This design was run with a modified .lib file in place of the original IHP SG13G2 PDK's. Gate delays, capacitances and power were changed (see the excerpt below), so these are not the results of the original IHP SG13G2. The PDK's .lef, .gds and wire RC files are unchanged.

--- config.mk ---
export PLATFORM = ihp-sg13g2
export DESIGN_NAME = platform_layer_painter
export DESIGN_NICKNAME = d
export VERILOG_FILES = /design/src/rtl/platform_layer_painter.sv
export SDC_FILE = /design/constraint.sdc
export NUM_CORES = 1
export LEC_CHECK = 0
export BUFFER_PORTS_ARGS = -buffer_cell sg13g2_buf_4
export CAP_MARGIN = 20
export CORE_AREA = 20 20 331 334
export CTS_BUF_LIST = sg13g2_buf_16
export CTS_CLUSTER_SIZE = 4
export DETAILED_ROUTE_END_ITERATION = 16
export DIE_AREA = 0 0 351 354
export LIB_FILES = /design/modified/sg13g2_stdcell_typ_1p20V_25C.lib
export PLACE_DENSITY = 0.79
export SLEW_MARGIN = 20
export SYNTH_ARGS = -nofsm -noshare
export SYNTH_HDL_FRONTEND = slang
export SYNTH_SLANG_ARGS = --single-unit
--- constraint.sdc ---
create_clock -name clk -period 3.2 [get_ports clk]
set_clock_uncertainty 0.15 [all_clocks]
set_input_delay 0.32 -clock clk [delete_from_list [all_inputs] [get_ports clk]]
set_output_delay 0.32 -clock clk [all_outputs]
set_load 0.02 [all_outputs]
--- src/rtl/platform_layer_painter.sv ---
// platform_layer_painter
// Produces per-pixel platform colour and transparency for the current beam
// position. Game logic fills a shadow table of platforms; a commit publishes
// the shadow into the active table at the next frame start, so a frame is
// always drawn from one consistent table. The lookup is a two-stage pipeline
// and the beam coordinates and draw flag are delayed to match it.
module platform_layer_painter #(
  parameter int              NUM_PLATFORMS = 8,
  parameter int              PLAT_W        = 60,
  parameter int              PLAT_H        = 12,
  parameter logic [2:0][3:0] BODY_COLOR    = {4'h2, 4'hC, 4'h6},
  parameter logic [2:0][3:0] EDGE_COLOR    = {4'h1, 4'h7, 4'h2}
) (
  input  logic                           clk,
  input  logic                           reset,
  input  logic [10:0]                    beam_x,
  input  logic [9:0]                     beam_y,
  input  logic                           draw,
  input  logic                           frame_start,
  input  logic                           wr_valid,
  output logic                           wr_ready,
  input  logic [$clog2(NUM_PLATFORMS)-1:0] wr_index,
  input  logic [10:0]                    wr_x,
  input  logic [9:0]                     wr_y,
  input  logic                           wr_active,
  input  logic                           commit,
  output logic                           commit_pending,
  output logic [10:0]                    beam_x_out,
  output logic [9:0]                     beam_y_out,
  output logic                           draw_out,
  output logic [2:0][3:0]                platform_colors,
  output logic                           platform_transparencies
);

  // One table slot: left column, top row, enable.
  typedef struct packed {
    logic [10:0] x;
    logic [9:0]  y;
    logic        active;
  } slot_t;

  // Sums are one bit wider than the coordinates so a platform hanging off
  // the right or bottom edge never wraps back onto column or row 0.
  localparam logic [11:0] PLAT_W_12   = 12'(PLAT_W);
  localparam logic [10:0] PLAT_H_11   = 11'(PLAT_H);
  localparam logic [10:0] PLAT_H_M1   = 11'(PLAT_H - 1);

  slot_t shadow_tbl [NUM_PLATFORMS];
  slot_t active_tbl [NUM_PLATFORMS];
  slot_t view_tbl   [NUM_PLATFORMS];

  logic                     apply_commit;
  logic [NUM_PLATFORMS-1:0] hit_comb;
  logic [NUM_PLATFORMS-1:0] edge_comb;

  // Stage 1 registers
  logic [10:0]              bx_s1;
  logic [9:0]               by_s1;
  logic                     draw_s1;
  logic [NUM_PLATFORMS-1:0] hit_s1;
  logic [NUM_PLATFORMS-1:0] edge_s1;

  // Stage 2 selection results
  logic                     sel_found;
  logic                     sel_edge;

  // Writes are refused while a commit waits, so the published shadow is
  // exactly what game logic had when it committed.
  assign wr_ready     = ~commit_pending;
  assign apply_commit = frame_start & commit_pending;

  // Shadow table: accepts handshaked writes from game logic.
  // NOTE: the tables are small register files, not RAM, so they are reset
  // explicitly; a RAM macro would need a clear sequence instead.
  always_ff @(posedge clk) begin
    if (reset) begin
      for (int i = 0; i < NUM_PLATFORMS; i++) shadow_tbl[i] <= '0;
    end else if (wr_valid && wr_ready) begin
      shadow_tbl[wr_index] <= '{x: wr_x, y: wr_y, active: wr_active};
    end
  end

  // Active table and commit flag: publish the shadow on a frame start.
  // NOTE: non-blocking assignments keep every register in this clock domain
  // reading pre-edge values, independent of block ordering.
  always_ff @(posedge clk) begin
    if (reset) begin
      for (int i = 0; i < NUM_PLATFORMS; i++) active_tbl[i] <= '0;
      commit_pending <= 1'b0;
    end else if (apply_commit) begin
      active_tbl     <= shadow_tbl;
      commit_pending <= 1'b0;
    end else if (commit) begin
      commit_pending <= 1'b1;
    end
  end

  // Table as seen by the pixel presented this cycle: a frame-start pixel
  // already sees the table that is being published on this edge.
  // NOTE: every output of a combinational block gets a default first so no
  // path can leave it unassigned and infer a latch.
  always_comb begin
    for (int i = 0; i < NUM_PLATFORMS; i++) begin
      view_tbl[i] = apply_commit ? shadow_tbl[i] : active_tbl[i];
    end
  end

  // Per-slot rectangle hit and edge-row test for the incoming pixel.
  always_comb begin
    hit_comb  = '0;
    edge_comb = '0;
    for (int i = 0; i < NUM_PLATFORMS; i++) begin
      hit_comb[i] = view_tbl[i].active
                  && ({1'b0, beam_x} >= {1'b0, view_tbl[i].x})
                  && ({1'b0, beam_x} <  ({1'b0, view_tbl[i].x} + PLAT_W_12))
                  && ({1'b0, beam_y} >= {1'b0, view_tbl[i].y})
                  && ({1'b0, beam_y} <  ({1'b0, view_tbl[i].y} + PLAT_H_11));
      edge_comb[i] = (beam_y == view_tbl[i].y)
                  || ({1'b0, beam_y} == ({1'b0, view_tbl[i].y} + PLAT_H_M1));
    end
  end

  // Stage 1: register beam, draw and the per-slot hit/edge vectors.
  always_ff @(posedge clk) begin
    if (reset) begin
      bx_s1   <= '0;
      by_s1   <= '0;
      draw_s1 <= 1'b0;
      hit_s1  <= '0;
      edge_s1 <= '0;
    end else begin
      bx_s1   <= beam_x;
      by_s1   <= beam_y;
      draw_s1 <= draw;
      hit_s1  <= hit_comb;
      edge_s1 <= edge_comb;
    end
  end

  // Priority select: scanning downward lets the lowest-index hit win.
  always_comb begin
    sel_found = 1'b0;
    sel_edge  = 1'b0;
    for (int i = NUM_PLATFORMS - 1; i >= 0; i--) begin
      if (hit_s1[i]) begin
        sel_found = 1'b1;
        sel_edge  = edge_s1[i];
      end
    end
  end

  // Stage 2: register colour, transparency and the aligned beam signals.
  always_ff @(posedge clk) begin
    if (reset) begin
      beam_x_out              <= '0;
      beam_y_out              <= '0;
      draw_out                <= 1'b0;
      platform_colors         <= '0;
      platform_transparencies <= 1'b1;
    end else begin
      beam_x_out <= bx_s1;
      beam_y_out <= by_s1;
      draw_out   <= draw_s1;
      if (draw_s1 && sel_found) begin
        platform_colors         <= sel_edge ? EDGE_COLOR : BODY_COLOR;
        platform_transparencies <= 1'b0;
      end else begin
        platform_colors         <= '0;
        platform_transparencies <= 1'b1;
      end
    end
  end

endmodule

--- ihp-sg13g2_excerpts/config.mk ---
# From ihp-sg13g2/config.mk (excerpt)
# The design's config.mk overrides what is set with ?=.
export DONT_USE_CELLS += \
sg13g2_lgcp_1 \
sg13g2_sighold \
sg13g2_slgcp_1 \
sg13g2_dfrbp_2
export MIN_ROUTING_LAYER    ?= Metal2
export MAX_ROUTING_LAYER    ?= Metal5
--- ihp-sg13g2_excerpts/tech.lef ---
# From ihp-sg13g2/lef/sg13g2_tech.lef (excerpt)
LAYER Metal1
  TYPE ROUTING ;
  DIRECTION HORIZONTAL ;
  PITCH 0.42 ;
  WIDTH 0.16 ;
END Metal1
LAYER Metal2
  TYPE ROUTING ;
  DIRECTION VERTICAL ;
  PITCH 0.48 ;
  WIDTH 0.20 ;
END Metal2
LAYER Metal3
  TYPE ROUTING ;
  DIRECTION HORIZONTAL ;
  PITCH 0.42 ;
  WIDTH 0.20 ;
END Metal3
LAYER Metal4
  TYPE ROUTING ;
  DIRECTION VERTICAL ;
  PITCH 0.48 ;
  WIDTH 0.20 ;
END Metal4
LAYER Metal5
  TYPE ROUTING ;
  DIRECTION HORIZONTAL ;
  PITCH 0.42 ;
  WIDTH 0.20 ;
END Metal5
# From ihp-sg13g2/lef/sg13g2_stdcell.lef (excerpt)
SITE CoreSite
  CLASS CORE ;
  SIZE 0.48 BY 3.78 ;
END CoreSite
--- ihp-sg13g2_excerpts/setRC.tcl ---
# From ihp-sg13g2/setRC.tcl (excerpt)
# Resistance in kohm and capacitance in pF, per um of wire. Final timing uses extracted values instead.
set_layer_rc -layer Metal2 -resistance 2.53519E-03 -capacitance 1.69121E-04
set_layer_rc -layer Metal3 -resistance 1.54329E-03 -capacitance 1.82832E-04
set_layer_rc -layer Metal4 -resistance 6.31424E-04 -capacitance 1.66454E-04
set_layer_rc -layer Metal5 -resistance 6.84051E-04 -capacitance 8.57431E-05
set_wire_rc -signal -resistance 2.07259E-03 -capacitance 1.73072E-04
set_wire_rc -clock -resistance 2.48603E-03 -capacitance 1.44812E-04
--- ihp-sg13g2_excerpts/modified/cells.lib ---
/* modified .lib: these are not the original PDK's values */
/* An excerpt, not the whole library; the values are the modified ones that the flow read. Cells:
   for some kinds of gate, the type with the most total area after synthesis of run 1. Some cells of
   the worst setup path after synthesis of run 1 are included. Some of that path's arcs have their
   delay table, with only the index points near the path's slews and loads. Where several tables fit
   an arc's edges, the slowest sets its delay; tables that set no delay on this path are left out.
   Further tables are examples, with their first few index points only. Other cells, attributes and
   tables are omitted. */
/* /design/modified/sg13g2_stdcell_typ_1p20V_25C.lib (modified) */
library (sg13g2_stdcell_typ_1p20V_25C) {
  delay_model : table_lookup;
  capacitive_load_unit (1,pf);
  leakage_power_unit : "1pW";
  time_unit : "1ns";
  voltage_unit : "1V";
  nom_voltage : 1.2;
  power_lut_template (POWER_7x7ds1) {
    variable_1 : input_transition_time;
    variable_2 : total_output_net_capacitance;
  }
  lu_table_template (TIMING_DELAY_7x7ds1) {
    variable_1 : input_net_transition;
    variable_2 : total_output_net_capacitance;
  }
  power_lut_template (passive_POWER_7x1ds1) {
    variable_1 : input_transition_time;
  }
  cell (sg13g2_a21oi_1) {
    area : 9.072;
    cell_leakage_power : 170.571;
    pin (Y) {
      direction : "output";
      function : "!((A1*A2)+B1)";
      internal_power () {
        related_pin : "B1";
        rise_power (POWER_7x7ds1) {
          index_1 ("0.0186, 0.0966, 0.174");
          index_2 ("0.001, 0.0234, 0.039");
          values ( \
            "0.00231502, 0.00277691, 0.0027343", \
            "0.00225366, 0.00252001, 0.00256959", \
            "0.00241263, 0.00244099, 0.00250241" \
          );
        }
      }
    }
    pin (A1) {
      direction : "input";
      capacitance : 0.00358656;
    }
    pin (A2) {
      direction : "input";
      capacitance : 0.00362889;
    }
    pin (B1) {
      direction : "input";
      capacitance : 0.00342517;
    }
  }
  cell (sg13g2_a221oi_1) {
    area : 14.5152;
    pin (Y) {
      direction : "output";
      function : "!((A1*A2)+(B1*B2)+C1)";
      timing () {
        related_pin : "B2";
        timing_sense : negative_unate;
        timing_type : combinational;
        when : "(A1 * !A2 * B1 * !C1)";
        cell_fall (TIMING_DELAY_7x7ds1) {
          index_1 ("0.0186, 0.0966");
          index_2 ("0.001, 0.0234");
          values ( \
            "0.041406, 0.119982", \
            "0.0664056, 0.15116" \
          );
        }
      }
    }
    pin (A1) {
      direction : "input";
      capacitance : 0.00353019;
    }
    pin (A2) {
      direction : "input";
      capacitance : 0.00357294;
    }
    pin (B1) {
      direction : "input";
      capacitance : 0.00348019;
    }
    pin (B2) {
      direction : "input";
      capacitance : 0.0035945;
    }
    pin (C1) {
      direction : "input";
      capacitance : 0.00339852;
    }
  }
  cell (sg13g2_and2_1) {
    area : 9.072;
    cell_leakage_power : 138.986;
    pin (X) {
      direction : "output";
      function : "(A*B)";
    }
    pin (A) {
      direction : "input";
      capacitance : 0.0031782;
    }
    pin (B) {
      direction : "input";
      capacitance : 0.00317015;
    }
  }
  cell (sg13g2_and2_2) {
    area : 10.8864;
    pin (X) {
      direction : "output";
      function : "(A*B)";
      timing () {
        related_pin : "B";
        timing_sense : positive_unate;
        timing_type : combinational;
        cell_rise (TIMING_DELAY_7x7ds1) {
          index_1 ("0.0186, 0.0966");
          index_2 ("0.001, 0.0468");
          values ( \
            "0.0794712, 0.151081", \
            "0.110387, 0.182646" \
          );
        }
      }
    }
    pin (A) {
      direction : "input";
      capacitance : 0.0031733;
    }
    pin (B) {
      direction : "input";
      capacitance : 0.00319153;
    }
  }
  cell (sg13g2_buf_1) {
    area : 7.2576;
    cell_leakage_power : 104.801;
    pin (X) {
      direction : "output";
      function : "A";
    }
    pin (A) {
      direction : "input";
      capacitance : 0.0024671;
    }
  }
  cell (sg13g2_buf_4) {
    area : 14.5152;
    pin (X) {
      direction : "output";
      function : "A";
      timing () {
        related_pin : "A";
        timing_sense : positive_unate;
        timing_type : combinational;
        cell_fall (TIMING_DELAY_7x7ds1) {
          index_1 ("0.0186, 0.0966");
          index_2 ("0.001, 0.0936, 0.156");
          values ( \
            "0.0611957, 0.124113, 0.158818", \
            "0.0978482, 0.161754, 0.196612" \
          );
        }
      }
    }
    pin (A) {
      direction : "input";
      capacitance : 0.00403534;
    }
  }
  cell (sg13g2_dfrbpq_1) {
    area : 48.9888;
    cell_leakage_power : 689.197;
    pin (Q) {
      direction : "output";
      function : "IQ";
      timing () {
        related_pin : "CLK";
        timing_sense : non_unate;
        timing_type : rising_edge;
        cell_rise (TIMING_DELAY_7x7ds1) {
          index_1 ("0.0186, 0.0966");
          index_2 ("0.001, 0.0234, 0.039");
          values ( \
            "0.162564, 0.230418, 0.275467", \
            "0.201638, 0.27009, 0.315259" \
          );
        }
      }
    }
    pin (CLK) {
      direction : "input";
      capacitance : 0.00329592;
      internal_power () {
        rise_power (passive_POWER_7x1ds1) {
          index_1 ("0.0186, 0.0966, 0.174");
          values ( \
            "0.0159074, 0.0153511, 0.0153891" \
          );
        }
      }
    }
    pin (D) {
      direction : "input";
      capacitance : 0.00168935;
    }
    pin (RESET_B) {
      direction : "input";
      capacitance : 0.00605313;
    }
    ff (IQ,IQN) {
      clear : "RESET_B'";
      clocked_on : "CLK";
      next_state : "D";
    }
  }
  cell (sg13g2_inv_1) {
    area : 5.4432;
    cell_leakage_power : 77.4939;
    pin (Y) {
      direction : "output";
      function : "!(A)";
      timing () {
        related_pin : "A";
        timing_sense : negative_unate;
        timing_type : combinational;
        cell_rise (TIMING_DELAY_7x7ds1) {
          index_1 ("0.0186, 0.0966");
          index_2 ("0.001, 0.0234, 0.039");
          values ( \
            "0.0298188, 0.123101, 0.185799", \
            "0.0577584, 0.1847, 0.249896" \
          );
        }
      }
    }
    pin (A) {
      direction : "input";
      capacitance : 0.00318287;
    }
  }
  cell (sg13g2_mux2_1) {
    area : 18.144;
    cell_leakage_power : 206.925;
    pin (X) {
      direction : "output";
      function : "(!S*A0)+(S*A1)";
      timing () {
        related_pin : "S";
        timing_sense : negative_unate;
        timing_type : combinational;
        when : "(A0 * !A1)";
        cell_fall (TIMING_DELAY_7x7ds1) {
          index_1 ("0.0186, 0.0966");
          index_2 ("0.001, 0.0234, 0.039");
          values ( \
            "0.176031, 0.259949, 0.30583", \
            "0.21843, 0.302256, 0.348292" \
          );
        }
      }
    }
    pin (A0) {
      direction : "input";
      capacitance : 0.00294738;
    }
    pin (A1) {
      direction : "input";
      capacitance : 0.00305769;
    }
    pin (S) {
      direction : "input";
      capacitance : 0.00535333;
    }
  }
  cell (sg13g2_nand2_1) {
    area : 7.2576;
    cell_leakage_power : 131.618;
    pin (Y) {
      direction : "output";
      function : "!(A*B)";
      timing () {
        related_pin : "A";
        timing_sense : negative_unate;
        timing_type : combinational;
        cell_fall (TIMING_DELAY_7x7ds1) {
          index_1 ("0.174, 0.3294");
          index_2 ("0.001, 0.0234");
          values ( \
            "0.0624841, 0.191138", \
            "0.0791673, 0.244297" \
          );
        }
      }
      internal_power () {
        related_pin : "B";
        rise_power (POWER_7x7ds1) {
          index_1 ("0.0186, 0.0966, 0.174");
          index_2 ("0.001, 0.0234");
          values ( \
            "0.00264705, 0.00284726", \
            "0.00244003, 0.00266253", \
            "0.00259791, 0.00257885" \
          );
        }
      }
    }
    pin (A) {
      direction : "input";
      capacitance : 0.00323224;
    }
    pin (B) {
      direction : "input";
      capacitance : 0.00333549;
    }
  }
  cell (sg13g2_nor2_1) {
    area : 7.2576;
    cell_leakage_power : 106.142;
    pin (Y) {
      direction : "output";
      function : "!(A+B)";
    }
    pin (A) {
      direction : "input";
      capacitance : 0.00297987;
    }
    pin (B) {
      direction : "input";
      capacitance : 0.00286068;
    }
  }
  cell (sg13g2_nor4_2) {
    area : 21.7728;
    pin (Y) {
      direction : "output";
      function : "!(A+B+C+D)";
      timing () {
        related_pin : "B";
        timing_sense : negative_unate;
        timing_type : combinational;
        cell_rise (TIMING_DELAY_7x7ds1) {
          index_1 ("0.0186, 0.0966");
          index_2 ("0.001, 0.0468");
          values ( \
            "0.146835, 0.526068", \
            "0.181845, 0.562913" \
          );
        }
      }
    }
    pin (A) {
      direction : "input";
      capacitance : 0.0056437;
    }
    pin (B) {
      direction : "input";
      capacitance : 0.00560282;
    }
    pin (C) {
      direction : "input";
      capacitance : 0.00555862;
    }
    pin (D) {
      direction : "input";
      capacitance : 0.00542329;
    }
  }
  cell (sg13g2_o21ai_1) {
    area : 9.072;
    cell_leakage_power : 130.439;
    pin (Y) {
      direction : "output";
      function : "!((A1+A2)*B1)";
      timing () {
        related_pin : "A1";
        timing_sense : negative_unate;
        timing_type : combinational;
        cell_rise (TIMING_DELAY_7x7ds1) {
          index_1 ("0.0186, 0.0966");
          index_2 ("0.001, 0.0234, 0.039");
          values ( \
            "0.0554784, 0.18561, 0.274717", \
            "0.0791391, 0.212507, 0.301848" \
          );
        }
      }
    }
    pin (A1) {
      direction : "input";
      capacitance : 0.00364127;
    }
    pin (A2) {
      direction : "input";
      capacitance : 0.00360785;
    }
    pin (B1) {
      direction : "input";
      capacitance : 0.0034664;
    }
  }
  cell (sg13g2_or2_1) {
    area : 9.072;
    cell_leakage_power : 141.321;
    pin (X) {
      direction : "output";
      function : "(A+B)";
    }
    pin (A) {
      direction : "input";
      capacitance : 0.00274031;
    }
    pin (B) {
      direction : "input";
      capacitance : 0.0025498;
    }
  }
  cell (sg13g2_or4_1) {
    area : 14.5152;
    pin (X) {
      direction : "output";
      function : "(A+B+C+D)";
      timing () {
        related_pin : "A";
        timing_sense : positive_unate;
        timing_type : combinational;
        cell_fall (TIMING_DELAY_7x7ds1) {
          index_1 ("0.0186, 0.0966");
          index_2 ("0.001, 0.0234, 0.039");
          values ( \
            "0.275761, 0.404472, 0.465245", \
            "0.314515, 0.443195, 0.505032" \
          );
        }
      }
    }
    pin (A) {
      direction : "input";
      capacitance : 0.00287251;
    }
    pin (B) {
      direction : "input";
      capacitance : 0.00277184;
    }
    pin (C) {
      direction : "input";
      capacitance : 0.00273547;
    }
    pin (D) {
      direction : "input";
      capacitance : 0.00264434;
    }
  }
  cell (sg13g2_tiehi) {
    area : 7.2576;
    cell_leakage_power : 44.7109;
    pin (L_HI) {
      direction : "output";
      function : "1";
    }
  }
  cell (sg13g2_xnor2_1) {
    area : 14.5152;
    cell_leakage_power : 165.552;
    pin (Y) {
      direction : "output";
      function : "!(A^B)";
      timing () {
        related_pin : "B";
        timing_sense : positive_unate;
        timing_type : combinational;
        when : "A";
        cell_fall (TIMING_DELAY_7x7ds1) {
          index_1 ("0.0186, 0.0966, 0.174");
          index_2 ("0.001, 0.0234");
          values ( \
            "0.0712205, 0.161558", \
            "0.102918, 0.195645", \
            "0.123501, 0.217372" \
          );
        }
      }
    }
    pin (A) {
      direction : "input";
      capacitance : 0.00826403;
    }
    pin (B) {
      direction : "input";
      capacitance : 0.00747982;
    }
  }
}
The following results are with the modified .lib, not the original.
* Word level (Yosys, flattened, before mapping)
Cells that the tools add are included.
Word-level totals: register bits after elaboration 426, input bits 52, word-level logic and storage cells 213
Cells by class: multiplexer cells 29, $add $sub $neg 24, reduce and logical (&&, ||, !) cells 45, $lt $le $gt $ge 34, equality and inequality tests 16, bitwise gates (word level) 4
Operators by type and width (number):
- $mux 22 | 9
- $add 10x4->11 const B | 16
- $bwmux 176 | 1
- $add 11x6->12 const B | 8
- $lt 11x12->1 | 8
- $eq 10x11->1 | 8
- $ge 11x11->1 | 8
- $lt 10x11->1 | 8
- $eq 10x10->1 | 8
- $ge 10x10->1 | 8
- $demux 22 s3 | 1
- $logic_and 1x1->1 | 35
- $mux 1 | 17
- $mux 10 | 1
- $logic_or 1x1->1 | 8
- $ge 4x4->1 const B | 1
- $lt 4x1->1 const B | 1
- $not 3->4 | 1
- $reduce_or 2->1 | 2
- $not 1->1 | 2
- $and 1x1->1 | 1

* Depth between registers and ports, before layout
Gate-level depths: netlist of run 1.
word-level depth 11, depth in mapped cells 20, mapped depth without buffers 12

* Worst setup path after synthesis of run 1
Ideal clock, no wire load.
kind input to register, start point input port frame_start, end point register hit_s1[2], path buffers 6, arrival time 2140 ps, slack 759 ps, stages on the path 15, required time 2899 ps, path through buf_16 -> and2_2 -> buf_8 -> buf_16 -> buf_16 -> buf_8 -> mux2_1 -> buf_4 -> xnor2_1 -> nor4_2 -> nand2_1 -> inv_1 -> a221oi_1 -> or4_1 -> nor4_2
Between the ends: longest elaborated chain between the ends 7, elaborated cells on any way between the ends 12, classes of those cells add/sub (2); order compare (4); mux (1); bitwise (1); reduce/logical (4)
RTL lines:
- start: declaration | RTL line 19 | input logic frame_start,
- $and 1x1->1 (*) | RTL line 70 | assign apply_commit = frame_start & commit_pending;
- $mux 22 (*) | RTL line 104 | view_tbl[i] = apply_commit ? shadow_tbl[i] : active_tbl[i];
- $add 11x6->12 / $ge 11x11->1 (equally long branches) | RTL line 115, 114
- $lt 11x12->1 / $logic_and 1x1->1 (equally long branches) | RTL line 115, 114
- $logic_and 1x1->1 | RTL line 115 | && ({1'b0, beam_x} < ({1'b0, view_tbl[i].x} + PLAT_W_12))
- $logic_and 1x1->1 | RTL line 116 | && ({1'b0, beam_y} >= {1'b0, view_tbl[i].y})
- $logic_and 1x1->1 (*) | RTL line 117 | && ({1'b0, beam_y} < ({1'b0, view_tbl[i].y} + PLAT_H_11));
- end signal: assignment | RTL line 135 | hit_s1 <= hit_comb;
- end: declaration | RTL line 60 | logic [NUM_PLATFORMS-1:0] hit_s1;
Every way passes the cells marked *; elsewhere a longest branch is shown, timed or not. A chain may end at the register's enable or synchronous reset.

* Final worst setup path of run 1
start point register commit_pending, end point register hit_s1[7]
Between the ends: longest elaborated chain between the ends 7, elaborated cells on any way between the ends 12, classes of those cells add/sub (2); order compare (4); mux (1); bitwise (1); reduce/logical (4)
RTL lines:
- start: declaration | RTL line 27 | output logic commit_pending,
- start signal: assignment | RTL line 89 | commit_pending <= 1'b0;
- start signal: assignment | RTL line 92 | commit_pending <= 1'b0;
- start signal: assignment | RTL line 94 | commit_pending <= 1'b1;
- $and 1x1->1 (*) | RTL line 70
- $mux 22 (*) | RTL line 104
- $add 11x6->12 / $ge 11x11->1 (equally long branches) | RTL line 115, 114
- $lt 11x12->1 / $logic_and 1x1->1 (equally long branches) | RTL line 115, 114
- $logic_and 1x1->1 | RTL line 115
- $logic_and 1x1->1 | RTL line 116
- $logic_and 1x1->1 (*) | RTL line 117
Marks and branches as above.

* Use of the excerpt's cells after synthesis of run 1
Instances and area:
- dfrbpq_1 | number 417, area of all instances 20428.3 um2
- nand2_1 | number 601, area of all instances 4361.8 um2
- a21oi_1 | number 445, area of all instances 4037.0 um2
- nor2_1 | number 352, area of all instances 2554.7 um2
- buf_1 | number 283, area of all instances 2053.9 um2
- o21ai_1 | number 226, area of all instances 2050.3 um2
- mux2_1 | number 100, area of all instances 1814.4 um2
- xnor2_1 | number 122, area of all instances 1770.9 um2
- and2_1 | number 133, area of all instances 1206.6 um2
- a221oi_1 | number 68, area of all instances 987.0 um2
- buf_4 | number 31, area of all instances 450.0 um2
- or2_1 | number 47, area of all instances 426.4 um2
- inv_1 | number 57, area of all instances 310.3 um2
- nor4_2 | number 11, area of all instances 239.5 um2
- or4_1 | number 12, area of all instances 174.2 um2
- and2_2 | number 1, area of all instances 10.9 um2
- tiehi | number 1, area of all instances 7.3 um2
- types not in the excerpt (26) | number 761, area of all instances 8766.8 um2
- total | number 3668, area of all instances 51650.2 um2

* Cell delays on the worst setup path before layout of run 1
Ideal clock, no wire load.
Start of the path: kind input to register, input arrival 0.3200 ns
Arc by arc:
- buf_16 | timing arc A to X, edges rise to rise, slew at the input 0.0000 ns, load 0.0354 pF, cell delay 0.0527 ns, output arrival 0.3727 ns
- and2_2 | timing arc B to X, edges rise to rise, slew at the input 0.0215 ns, load 0.0095 pF, cell delay 0.0939 ns, output arrival 0.4666 ns
- buf_8 | timing arc A to X, edges rise to rise, slew at the input 0.0355 ns, load 0.0405 pF, cell delay 0.0780 ns, output arrival 0.5446 ns
- buf_16 | timing arc A to X, edges rise to rise, slew at the input 0.0335 ns, load 0.0737 pF, cell delay 0.0760 ns, output arrival 0.6206 ns
- buf_16 | timing arc A to X, edges rise to rise, slew at the input 0.0321 ns, load 0.0694 pF, cell delay 0.0746 ns, output arrival 0.6952 ns
- buf_8 | timing arc A to X, edges rise to rise, slew at the input 0.0310 ns, load 0.0526 pF, cell delay 0.0805 ns, output arrival 0.7756 ns
- mux2_1 | timing arc S to X, edges rise to fall, slew at the input 0.0390 ns, load 0.0100 pF, cell delay 0.2209 ns, output arrival 0.9966 ns
- buf_4 | timing arc A to X, edges fall to fall, slew at the input 0.0700 ns, load 0.0465 pF, cell delay 0.1166 ns, output arrival 1.1132 ns
- xnor2_1 | timing arc B to Y, edges fall to fall, slew at the input 0.0496 ns, load 0.0055 pF, cell delay 0.1023 ns, output arrival 1.2154 ns
- nor4_2 | timing arc C to Y, edges fall to rise, slew at the input 0.0604 ns, load 0.0100 pF, cell delay 0.2190 ns, output arrival 1.4344 ns
- nand2_1 | timing arc A to Y, edges rise to fall, slew at the input 0.2083 ns, load 0.0031 pF, cell delay 0.0791 ns, output arrival 1.5135 ns
- inv_1 | timing arc A to Y, edges fall to rise, slew at the input 0.0593 ns, load 0.0037 pF, cell delay 0.0576 ns, output arrival 1.5711 ns
- a221oi_1 | timing arc B2 to Y, edges rise to fall, slew at the input 0.0456 ns, load 0.0029 pF, cell delay 0.0568 ns, output arrival 1.6279 ns
- or4_1 | timing arc A to X, edges fall to fall, slew at the input 0.0824 ns, load 0.0056 pF, cell delay 0.3340 ns, output arrival 1.9619 ns
- nor4_2 | timing arc B to Y, edges fall to rise, slew at the input 0.0747 ns, load 0.0017 pF, cell delay 0.1776 ns, output arrival 2.1395 ns
At the end point: arrival time 2.1395 ns, required time 2.8987 ns, slack 0.7592 ns

The following results are with the modified .lib, not the original.
==> results.yml, run 1 <==
setup_path:
  critPathKind: "reg2reg"
  endpoint_kind: "flip-flop"
  r2r_cells: 13
  crit_family: "simple AND/OR/NAND/NOR gates"
  path_depth: 13
  start_kind: "flip-flop"
  critPathMaxStageDelay_ps: 330
  crit_chain: "nand2_2 > buf_2 > buf_1 > mux2_1 > inv_1 > nor4_2 > nor2_1 > nor2_1 > a21o_1 > nand2_1 > a21o_1 > a221oi_1 > and4_1"
  worstPathRequired_ps: 3270
  cp.arrival_ps: 3020
  critPathBufInv: 3
  path_max_fanout: 8
  cp_slowest_cell: "mux2_1"
logic_synthesis:
  yosysSeqAreaShare: 0.3955
  netlist_area_um2: 51650
  synth_comb_area_leader: "simple AND/OR/NAND/NOR gates"
  synth.area.mux_share: 0.03664
  synth_seq_cells: 417
  syn_avg_cell_area_um2: 14.08
  yosysWarnings: 1
  synth.area.top_cells: "dfrbpq_1, nand2_1, a21oi_1"
  yosys.area.top_type: "dfrbpq_1"
  synth_top_area_frac: 0.3955
  synthSimpleGateAreaFrac: 0.2637
  synthCells: 3668
  synth_xor_area_frac: 0.04187
  yosysMostFrequentCell: "nand2_1"
  synth-compound-area-share: 0.1765
  synth_cell_types: 43
  synth-main-ff-cell: "dfrbpq_1"
  synthTopCellsByCount: "nand2_1, a21oi_1, dfrbpq_1"
final_layout:
  fillCellCount: 4925
  area_delta_synth_final_pct: 17.15
  post-route-util: 0.6286
  final_nets: 4287
  drive_gt1_frac: 0.07638
  num_antenna_cells: 0
  fin_cells: 4242
clock_tree:
  clkSlewWorstSetupHoldPaths_ps: 20
  cts_buffers: 122
  root_buffer: "buf_16"
  htreeDepth: 4
  clock_latency_ps: 360
  tritoncts: "done"
  ctsLongestPathBuffers: 3
  cts.sinks: 417
floorplanning:
  ios: 89
  die-area_um2: 124300
  die_x_um: 351
  core_area_um2: 96260
  row_count: 82
  die_y_um: 354
  taps: 0
  initial_utilization: 0.5366
pwr:
  powerDensity_nw_per_um2: 370.8
  p_leak_uw: 2.338
  vdd_ir_drop_max_mv: 12.46
timing:
  maxSlewViolCount: 0
  setup_viol: 0
  period_needed_ps: 2946
  rsz0062_at_grt: "false"
  layout_setup_ws_ps: 254.5
  min_period_over_period: 0.9205
  max_freq_mhz: 339.5
  drv_fanout: 1
  tns_ps: 0
  tightest_slew_ps: 744.3
  slew_headroom: 0.7031
  hold_ws_ps: 64.23
  hold_viol: 0
grt:
  grt_pass1_wl_um: 177800
  grt-ovfl-total: 0
  antenna_found_initial: 0
  grt_max_degree: 17
  track_usage: 0.1200
  grt_pass1_vias: 25360
place:
  dp_cells: 4092
  dp_hpwl_um: 89980
  port_buffers: 84
  routabilityCongestion: 0.5279
  post-place-ws_ps: 117.2
detailed_routing:
  wl_per_cell_um: 27.38
  wl_metal3_um: 52530
  vias_per_cell: 6.258
  drt-total-wl_um: 116100
  metal2Wirelength_um: 57480
  drtPass1Iterations: 7
  drc: 0
  via_count: 26550
  ant_nets: 0
  dr_wl_metal4_um: 6036
  drt_iter0_markers: 1605
status:
  outcome: "finished, violations left"
  violations: "fanout limit"
run:
  maxCapViolations: 0
hold_path:
  hold_class: "in2reg"
  holdPathStages: 3
==> cells by family (layout without fill, tap and decap cells) <==
logic type                count (synthesis)  after routing
and+or+nand+nor                        1621           1621
AOI/OAI and AO/OA                       904            904
buffers and inverters                   472            627
DFF                                     417            417
xor gates and xnor gates                149            149
muxes                                   103            103
other                                     2            421
==> final timing paths <==
kind                  startpoint              to  slack (ps)
setup / recovery  commit_pending       hit_s1[7]         250
setup reg to reg  commit_pending       hit_s1[7]         250
hold reg to reg         bx_s1[3]   beam_x_out[3]         140
hold / removal           wr_y[2]  shadow_tbl[91]          60
==> routing by layer <==
metal   vias to the layer above  share of wire  global-route usage
Metal2                    12090           0.49              0.2847
Metal4                       18          0.052            0.004532
Metal1                    13410              -                   -
Metal5                        -        0.00080                   0
Metal3                     1029           0.45              0.1988
==> where the power goes <==
| part | internal, uW | switching, uW | total, uW |
|---|---|---|---|
| Sequential | 10300 | 27.4 | 10300 |
| Combinational | 375 | 629 | 1000 |
| Clock | 8740 | 2360 | 11100 |
==> layout make-up <==
cell class	instances	area [um^2]	share of cell area
flip-flops and latches	417	20430	0.3376
multi-input cells	2777	26790	0.4428
clock inverters	2	12.70	0.0002099
tie cells	421	3055	0.05049
inverters	62	346.6	0.005727
clock buffers	129	5851	0.09670
repair buffers	434	4024	0.06651
==> stage by stage <==
step / instance area, um^2 / total power [uW]
global placement: 54330 / 11350
CTS: 60490 / 22420
finish: 60510 / 22440
floorplan: 54690 / 11130
detailed placement: 54330 / 11360
global route: 60510 / 22750
==> layout by cell type (no fill, tap or decap), types with 68 or more instances in the layout <==
cell,netlist,final
buf_1,283,301
o21ai_1,226,226
nand3_1,71,71
nand2_1,601,601
nor2_1,352,352
buf_16,10,129
mux2_1,100,100
a221oi_1,68,68
a21o_1,80,80
xnor2_1,122,122
buf_4,31,87
a21oi_1,445,445
nor2b_1,103,103
and2_1,133,133
dfrbpq_1,417,417
nor3_1,75,75
tiehi,1,417
==> state kept, by name (all words and copies together) (netlist names) <==
name,count
platform_transparencies,1
beam_x_out,11
edge_s1,8
draw_s1,1
commit_pending,1
draw_out,1
beam_y_out,10
bx_s1,11
by_s1,10
hit_s1,8
active_tbl,176
shadow_tbl,176
platform_colors,3
==> worst register-to-register path: cells and delay by family (launching register included) <==
family	cells	stage delay, ps
AO/OA/AOI/OAI	3	430
flip-flops	1	310
buffers and inverters	3	550
AND/OR/NAND/NOR	6	1050
multiplexers	1	330
==> what timing repair did <==
| item | in CTS | in global routing |
|---|---|---|
| endpoints found under the setup margin | 0 | 2 |
| hold endpoints to repair | 59 | 0 |
| setup buffers | 0 | 1 |
| gates resized for setup | 0 | 0 |
| hold buffers | 18 | 0 |
No activity file was read; power rests on OpenSTA's default activity.
==> run 2: changes to the inputs <==
==> constraint.sdc (replaced) <==
create_clock -name clk -period 3.6 [get_ports clk]
set_clock_uncertainty 0.15 [all_clocks]
set_input_delay 0.36 -clock clk [delete_from_list [all_inputs] [get_ports clk]]
set_output_delay 0.36 -clock clk [all_outputs]
set_load 0.02 [all_outputs]
The following results are with the modified .lib, not the original.
==> run 2 against run 1 <==
  * The flow still finishes with violations (fanout limit)
  * Core utilization shrank 0.26 points
  * Cell count shrank 0.33%
  * First-iteration DRC count grew 6.3%
  * Total power shrank 11%
  * Maximum frequency shrank 4.7%
  * Worst hold slack gained 18 ps
  * Count of clock-buffer cells in the layout is the same
  * Critical path type unchanged
==> results.yml, run 2 (synthesized netlist as in run 1, its figures left out) <==
place:
  port_buffers: 84
  dp_hpwl_um: 88470
  routabilityCongestion: 0.4965
  post-place-ws_ps: 299.4
setup_path:
  endpoint_kind: "flip-flop"
  worstPathRequired_ps: 3640
  path_max_fanout: 8
  start_kind: "flip-flop"
  critPathKind: "reg2reg"
  cp.arrival_ps: 3130
  reg2reg_setup_slack_ps: 510
  crit_path_start: "commit_pending"
  r2r_start: "commit_pending"
timing:
  setup_viol: 0
  period_needed_ps: 3092
  min_period_over_period: 0.8588
  drv_fanout: 1
  tightest_slew_ps: 945.1
  tns_ps: 0
  slew_headroom: 0.6231
  rsz0062_at_grt: "false"
  max_freq_mhz: 323.4
  layout_setup_ws_ps: 508.2
  hold_viol: 0
  maxSlewViolCount: 0
floorplanning:
  die-area_um2: 124300
  die_y_um: 354
  die_x_um: 351
  row_count: 82
  taps: 0
  initial_utilization: 0.5366
  ios: 89
  core_area_um2: 96260
detailed_routing:
  via_count: 26400
  drt-total-wl_um: 114700
  wl_metal3_um: 51100
  drc: 0
  metal2Wirelength_um: 56770
  drtPass1Iterations: 5
  drt_iter0_markers: 1706
  vias_per_cell: 6.243
  ant_nets: 0
  dr_wl_metal4_um: 6723
  wl_per_cell_um: 27.13
clock_tree:
  tritoncts: "done"
  htreeDepth: 4
  root_buffer: "buf_16"
  ctsLongestPathBuffers: 3
  cts_resized: 0
  post-cts-setup-buffers: 0
  hold_buffers: 1
  clock_latency_ps: 360
  cts.sinks: 417
  cts_buffers: 122
  clkSlewWorstSetupHoldPaths_ps: 20
final_layout:
  final_nets: 4273
  final_cell_mix: "nand2_1, a21oi_1, dfrbpq_1, tiehi, nor2_1"
  num_antenna_cells: 0
  area_delta_synth_final_pct: 16.66
  top_regs: "active_tbl x176, shadow_tbl x176"
  final_common_cell: "nand2_1"
  drive_gt1_frac: 0.07450
hold_path:
  hold_class: "in2reg"
  hp-start: "wr_y[9]"
pwr:
  vdd_ir_drop_max_mv: 8.898
  power_switching_uw: 2668
  p_leak_uw: 2.340
  internal_power_uw: 17250
  powerDensity_nw_per_um2: 330.5
  p_sw_frac: 0.1340
  combPwrFrac: 0.044
  clkPwrFrac: 0.495
  sequentialPowerShare: 0.461
grt:
  grt_max_degree: 17
  grt_pass1_wl_um: 175300
  track_usage: 0.1182
  grt-ovfl-total: 0
  antenna_found_initial: 0
  grt_pass1_vias: 25010
status:
  violations: "fanout limit"
  outcome: "finished, violations left"
run:
  maxCapViolations: 0
==> run 2: cell types whose count changed in the layout (fill, tap and decap cells not counted), sizes merged <==
cell         delta
buf             -4
dlygate4sd3    -10
==> run 2: routing by layer <==
metal / vias to the layer above / track usage / part of all wire
Metal5: - / 0 / 0.00097
Metal4: 16 / 0.004767 / 0.059
Metal3: 1077 / 0.1904 / 0.45
Metal2: 11920 / 0.2865 / 0.49
Metal1: 13380 / - / -
==> run 2: path summary, 6_finish.rpt <==
kind,to,cells after the start
hold reg to reg,beam_x_out[10],1
setup reg to reg,hit_s1[1],15
hold / removal,shadow_tbl[10],3
setup / recovery,hit_s1[1],15
==> run 2: metrics by stage <==
stage / hold WS, ps / instance area (um^2) / total power (uW) / std cells / util
6_report: 81.87 / 60260 / 19920 / 4228 / 0.6260
5_1_grt: 3.905 / 60260 / 20220 / 4228 / 0.6260
4_1_cts: 5.651 / 60140 / 19910 / 4221 / 0.6248
3_5_place_dp: 132.2 / 54260 / 10090 / 4089 / 0.5637
3_3_place_gp: 132.5 / 54260 / 10080 / 4089 / 0.5637
2_1_floorplan: 127.0 / 54690 / 9893 / 4087 / -
==> run 2: cell type report <==
cell class / instances / area [um^2]
multi-input cells: 2777 / 26790
flip-flops and latches: 417 / 20430
clock inverters: 2 / 12.70
repair buffers: 420 / 3770
tie cells: 421 / 3055
inverters: 62 / 346.6
fillers: 4943 / 36010
clock buffers: 129 / 5851
==> run 2: power groups by stage <==
stage	Clock, uW	Combinational (uW)	Sequential [uW]
2_1_floorplan	0	653	9240
3_3_place_gp	0	836	9240
3_5_place_dp	0	847	9240
4_1_cts	9870	854	9180
5_1_grt	10100	953	9180
6_report	9860	877	9180
==> run 2: worst max-delay path, cell delays in order (launching register included) <==
cell      delay, ps
dfrbpq_1        230
and2_2          220
buf_1           170
buf_1           230
buf_1           130
mux2_1          290
a22oi_1          90
or2_1           230
a21oi_1          90
a21o_1           90
a221oi_1        150
o21ai_1          90
nand2_1          50
a221oi_1         70
nor3_1          490
nor4_2          160
==> run 3: changes to the inputs <==
--- a/config.mk
+++ b/config.mk
@@ -13,6 +13,7 @@
 export DETAILED_ROUTE_END_ITERATION = 16
 export DIE_AREA = 0 0 351 354
 export LIB_FILES = /design/modified/sg13g2_stdcell_typ_1p20V_25C.lib
+export MAX_ROUTING_LAYER = Metal4
 export PLACE_DENSITY = 0.79
 export SLEW_MARGIN = 20
 export SYNTH_ARGS = -nofsm -noshare
The following results are with the modified .lib, not the original.
==> run 3 against run 2 <==
  * The run still ends with fanout limit unresolved
  * Count of clock-buffer cells in the layout unchanged
  * Total power about the same
  * Sequential power about the same
  * Largest cell class unchanged
  * Largest power group unchanged
  * Via count about the same
  * Die area unchanged
  * Core utilization down 0.12 points
  * Cell count down 0.17%
  * Design area down 0.19%
  * Global-route usage up 4.5 points
==> results.yml, run 3 (synthesized netlist as in run 1, its figures left out) <==
final_layout:
  finalInstanceArea_um2: 60140
  area_delta_synth_final_pct: 16.44
  final_nets: 4266
  post-route-util: 0.6248
  drive_gt1_frac: 0.07463
  final_common_cell: "nand2_1"
  final_cell_mix: "nand2_1, a21oi_1, dfrbpq_1, tiehi, nor2_1"
  top_regs: "active_tbl x176, shadow_tbl x176"
  num_antenna_cells: 0
clock_tree:
  ctsLongestPathBuffers: 3
  cts.sinks: 417
  tritoncts: "done"
  clkSlewWorstSetupHoldPaths_ps: 20
  clock_latency_ps: 350
  post-cts-setup-buffers: 0
  root_buffer: "buf_16"
  cts_buffers: 122
  htreeDepth: 4
timing:
  rsz0062_at_grt: "false"
  slew_headroom: 0.6499
  hold_viol: 0
  max_freq_mhz: 321.9
  min_period_over_period: 0.8629
  tns_ps: 0
  period_needed_ps: 3106
  tightest_slew_ps: 877.8
  maxSlewViolCount: 0
  drv_fanout: 1
  setup_viol: 0
floorplanning:
  ios: 89
  initial_utilization: 0.5366
  row_count: 82
  core_area_um2: 96260
  die-area_um2: 124300
  die_x_um: 351
  taps: 0
  die_y_um: 354
hold_path:
  hold_class: "in2reg"
place:
  port_buffers: 84
  dp_hpwl_um: 88470
  routabilityCongestion: 0.6121
  place_area_um2: 54260
setup_path:
  cp_slowest_cell: "nor3_1"
  path_max_fanout: 8
  critPathKind: "reg2reg"
  endpoint_kind: "flip-flop"
  crit_family: "simple AND/OR/NAND/NOR gates"
  crit_path_frequent_cell: "buf_1"
  critPathBufInv: 3
  critPathMaxStageDelay_ps: 510
  start_kind: "flip-flop"
  crit_chain: "and2_2 > buf_1 > buf_1 > buf_1 > mux2_1 > a22oi_1 > or2_1 > a21oi_1 > a21o_1 > a221oi_1 > o21ai_1 > nand2_1 > a221oi_1 > nor3_1 > nor4_2"
  cp.arrival_ps: 3140
  worstPathRequired_ps: 3630
detailed_routing:
  ant_nets: 0
  metal2Wirelength_um: 56750
  drt-total-wl_um: 114600
  drtPass1Iterations: 5
  wl_metal3_um: 51070
  drt_iter0_markers: 1726
  drc: 0
  wl_per_cell_um: 27.15
  vias_per_cell: 6.250
  dr_wl_metal4_um: 6777
  via_count: 26380
grt:
  antenna_found_initial: 0
  grt-ovfl-total: 0
  grt_pass1_wl_um: 175900
  grt_max_degree: 17
  grt_pass1_vias: 25180
  track_usage: 0.1628
status:
  violations: "fanout limit"
  outcome: "finished, violations left"
pwr:
  combPwrFrac: 0.044
  clkPwrFrac: 0.495
  vdd_ir_drop_max_mv: 8.776
  internal_power_uw: 17240
  power_switching_uw: 2665
  powerDensity_nw_per_um2: 331.0
  p_sw_frac: 0.1339
  sequentialPowerShare: 0.461
  p_leak_uw: 2.344
run:
  maxCapViolations: 0
run 3: worst paths after layout:
check	cells after the start	slack, ps	end	from
min reg2reg	1	140	beam_y_out[1]	by_s1[1]
min	2	50	shadow_tbl[43]	reset
max	15	490	hit_s1[1]	commit_pending
max reg2reg	15	490	hit_s1[1]	commit_pending
run 3: worst register-to-register path, stage by stage, from the launching register on:
cell and delay, ps:
dfrbpq_1 230, and2_2 220, buf_1 170, buf_1 220
buf_1 130, mux2_1 290, a22oi_1 90, or2_1 230
a21oi_1 90, a21o_1 90, a221oi_1 150, o21ai_1 90
nand2_1 50, a221oi_1 70, nor3_1 510, nor4_2 170
run 3: cell type report:
type | count | area (um^2)
clock buffer | 129 | 5851
clock inverter | 2 | 12.70
fill | 4949 | 36120
inverter | 62 | 346.6
multi-input combinational | 2777 | 26790
sequential | 417 | 20430
tie | 421 | 3055
timing repair buffer | 413 | 3656
run 3: per-stage QoR:
step | cells | power, uW | hold slack [ps] | worst slack [ps]
finish | 4221 | 19910 | 50.84 | 493.5
global route | 4221 | 20220 | 5.078 | 312.7
floorplan | 4087 | 9893 | 127.0 | 1119
global placement | 4089 | 10080 | 132.5 | 342.4
CTS | 4221 | 19910 | 5.651 | 514.4
detailed placement | 4089 | 10090 | 132.2 | 299.4
run 3: timing repair:
| action | CTS | global route |
|---|---|---|
| gates resized for setup | 0 | 0 |
| hold buffers | 1 | 0 |
| endpoints found under the hold margin | 1 | 0 |
run 3: per-layer routing:
layer,up-vias,GRT usage,share of wire
Metal5,-,-,0
Metal4,0,0.004834,0.059
Metal3,1058,0.1905,0.45
Metal2,11950,0.2866,0.50
Metal1,13370,-,-
run 3: power groups by stage:
| stage | combinational [uW] | sequential (uW) | clock [uW] |
|---|---|---|---|
| final | 869 | 9180 | 9860 |
| after detailed placement | 847 | 9240 | 0 |
| after global placement | 836 | 9240 | 0 |
| after CTS | 854 | 9180 | 9870 |
| after floorplan | 653 | 9240 | 0 |
| after global routing | 946 | 9180 | 10100 |
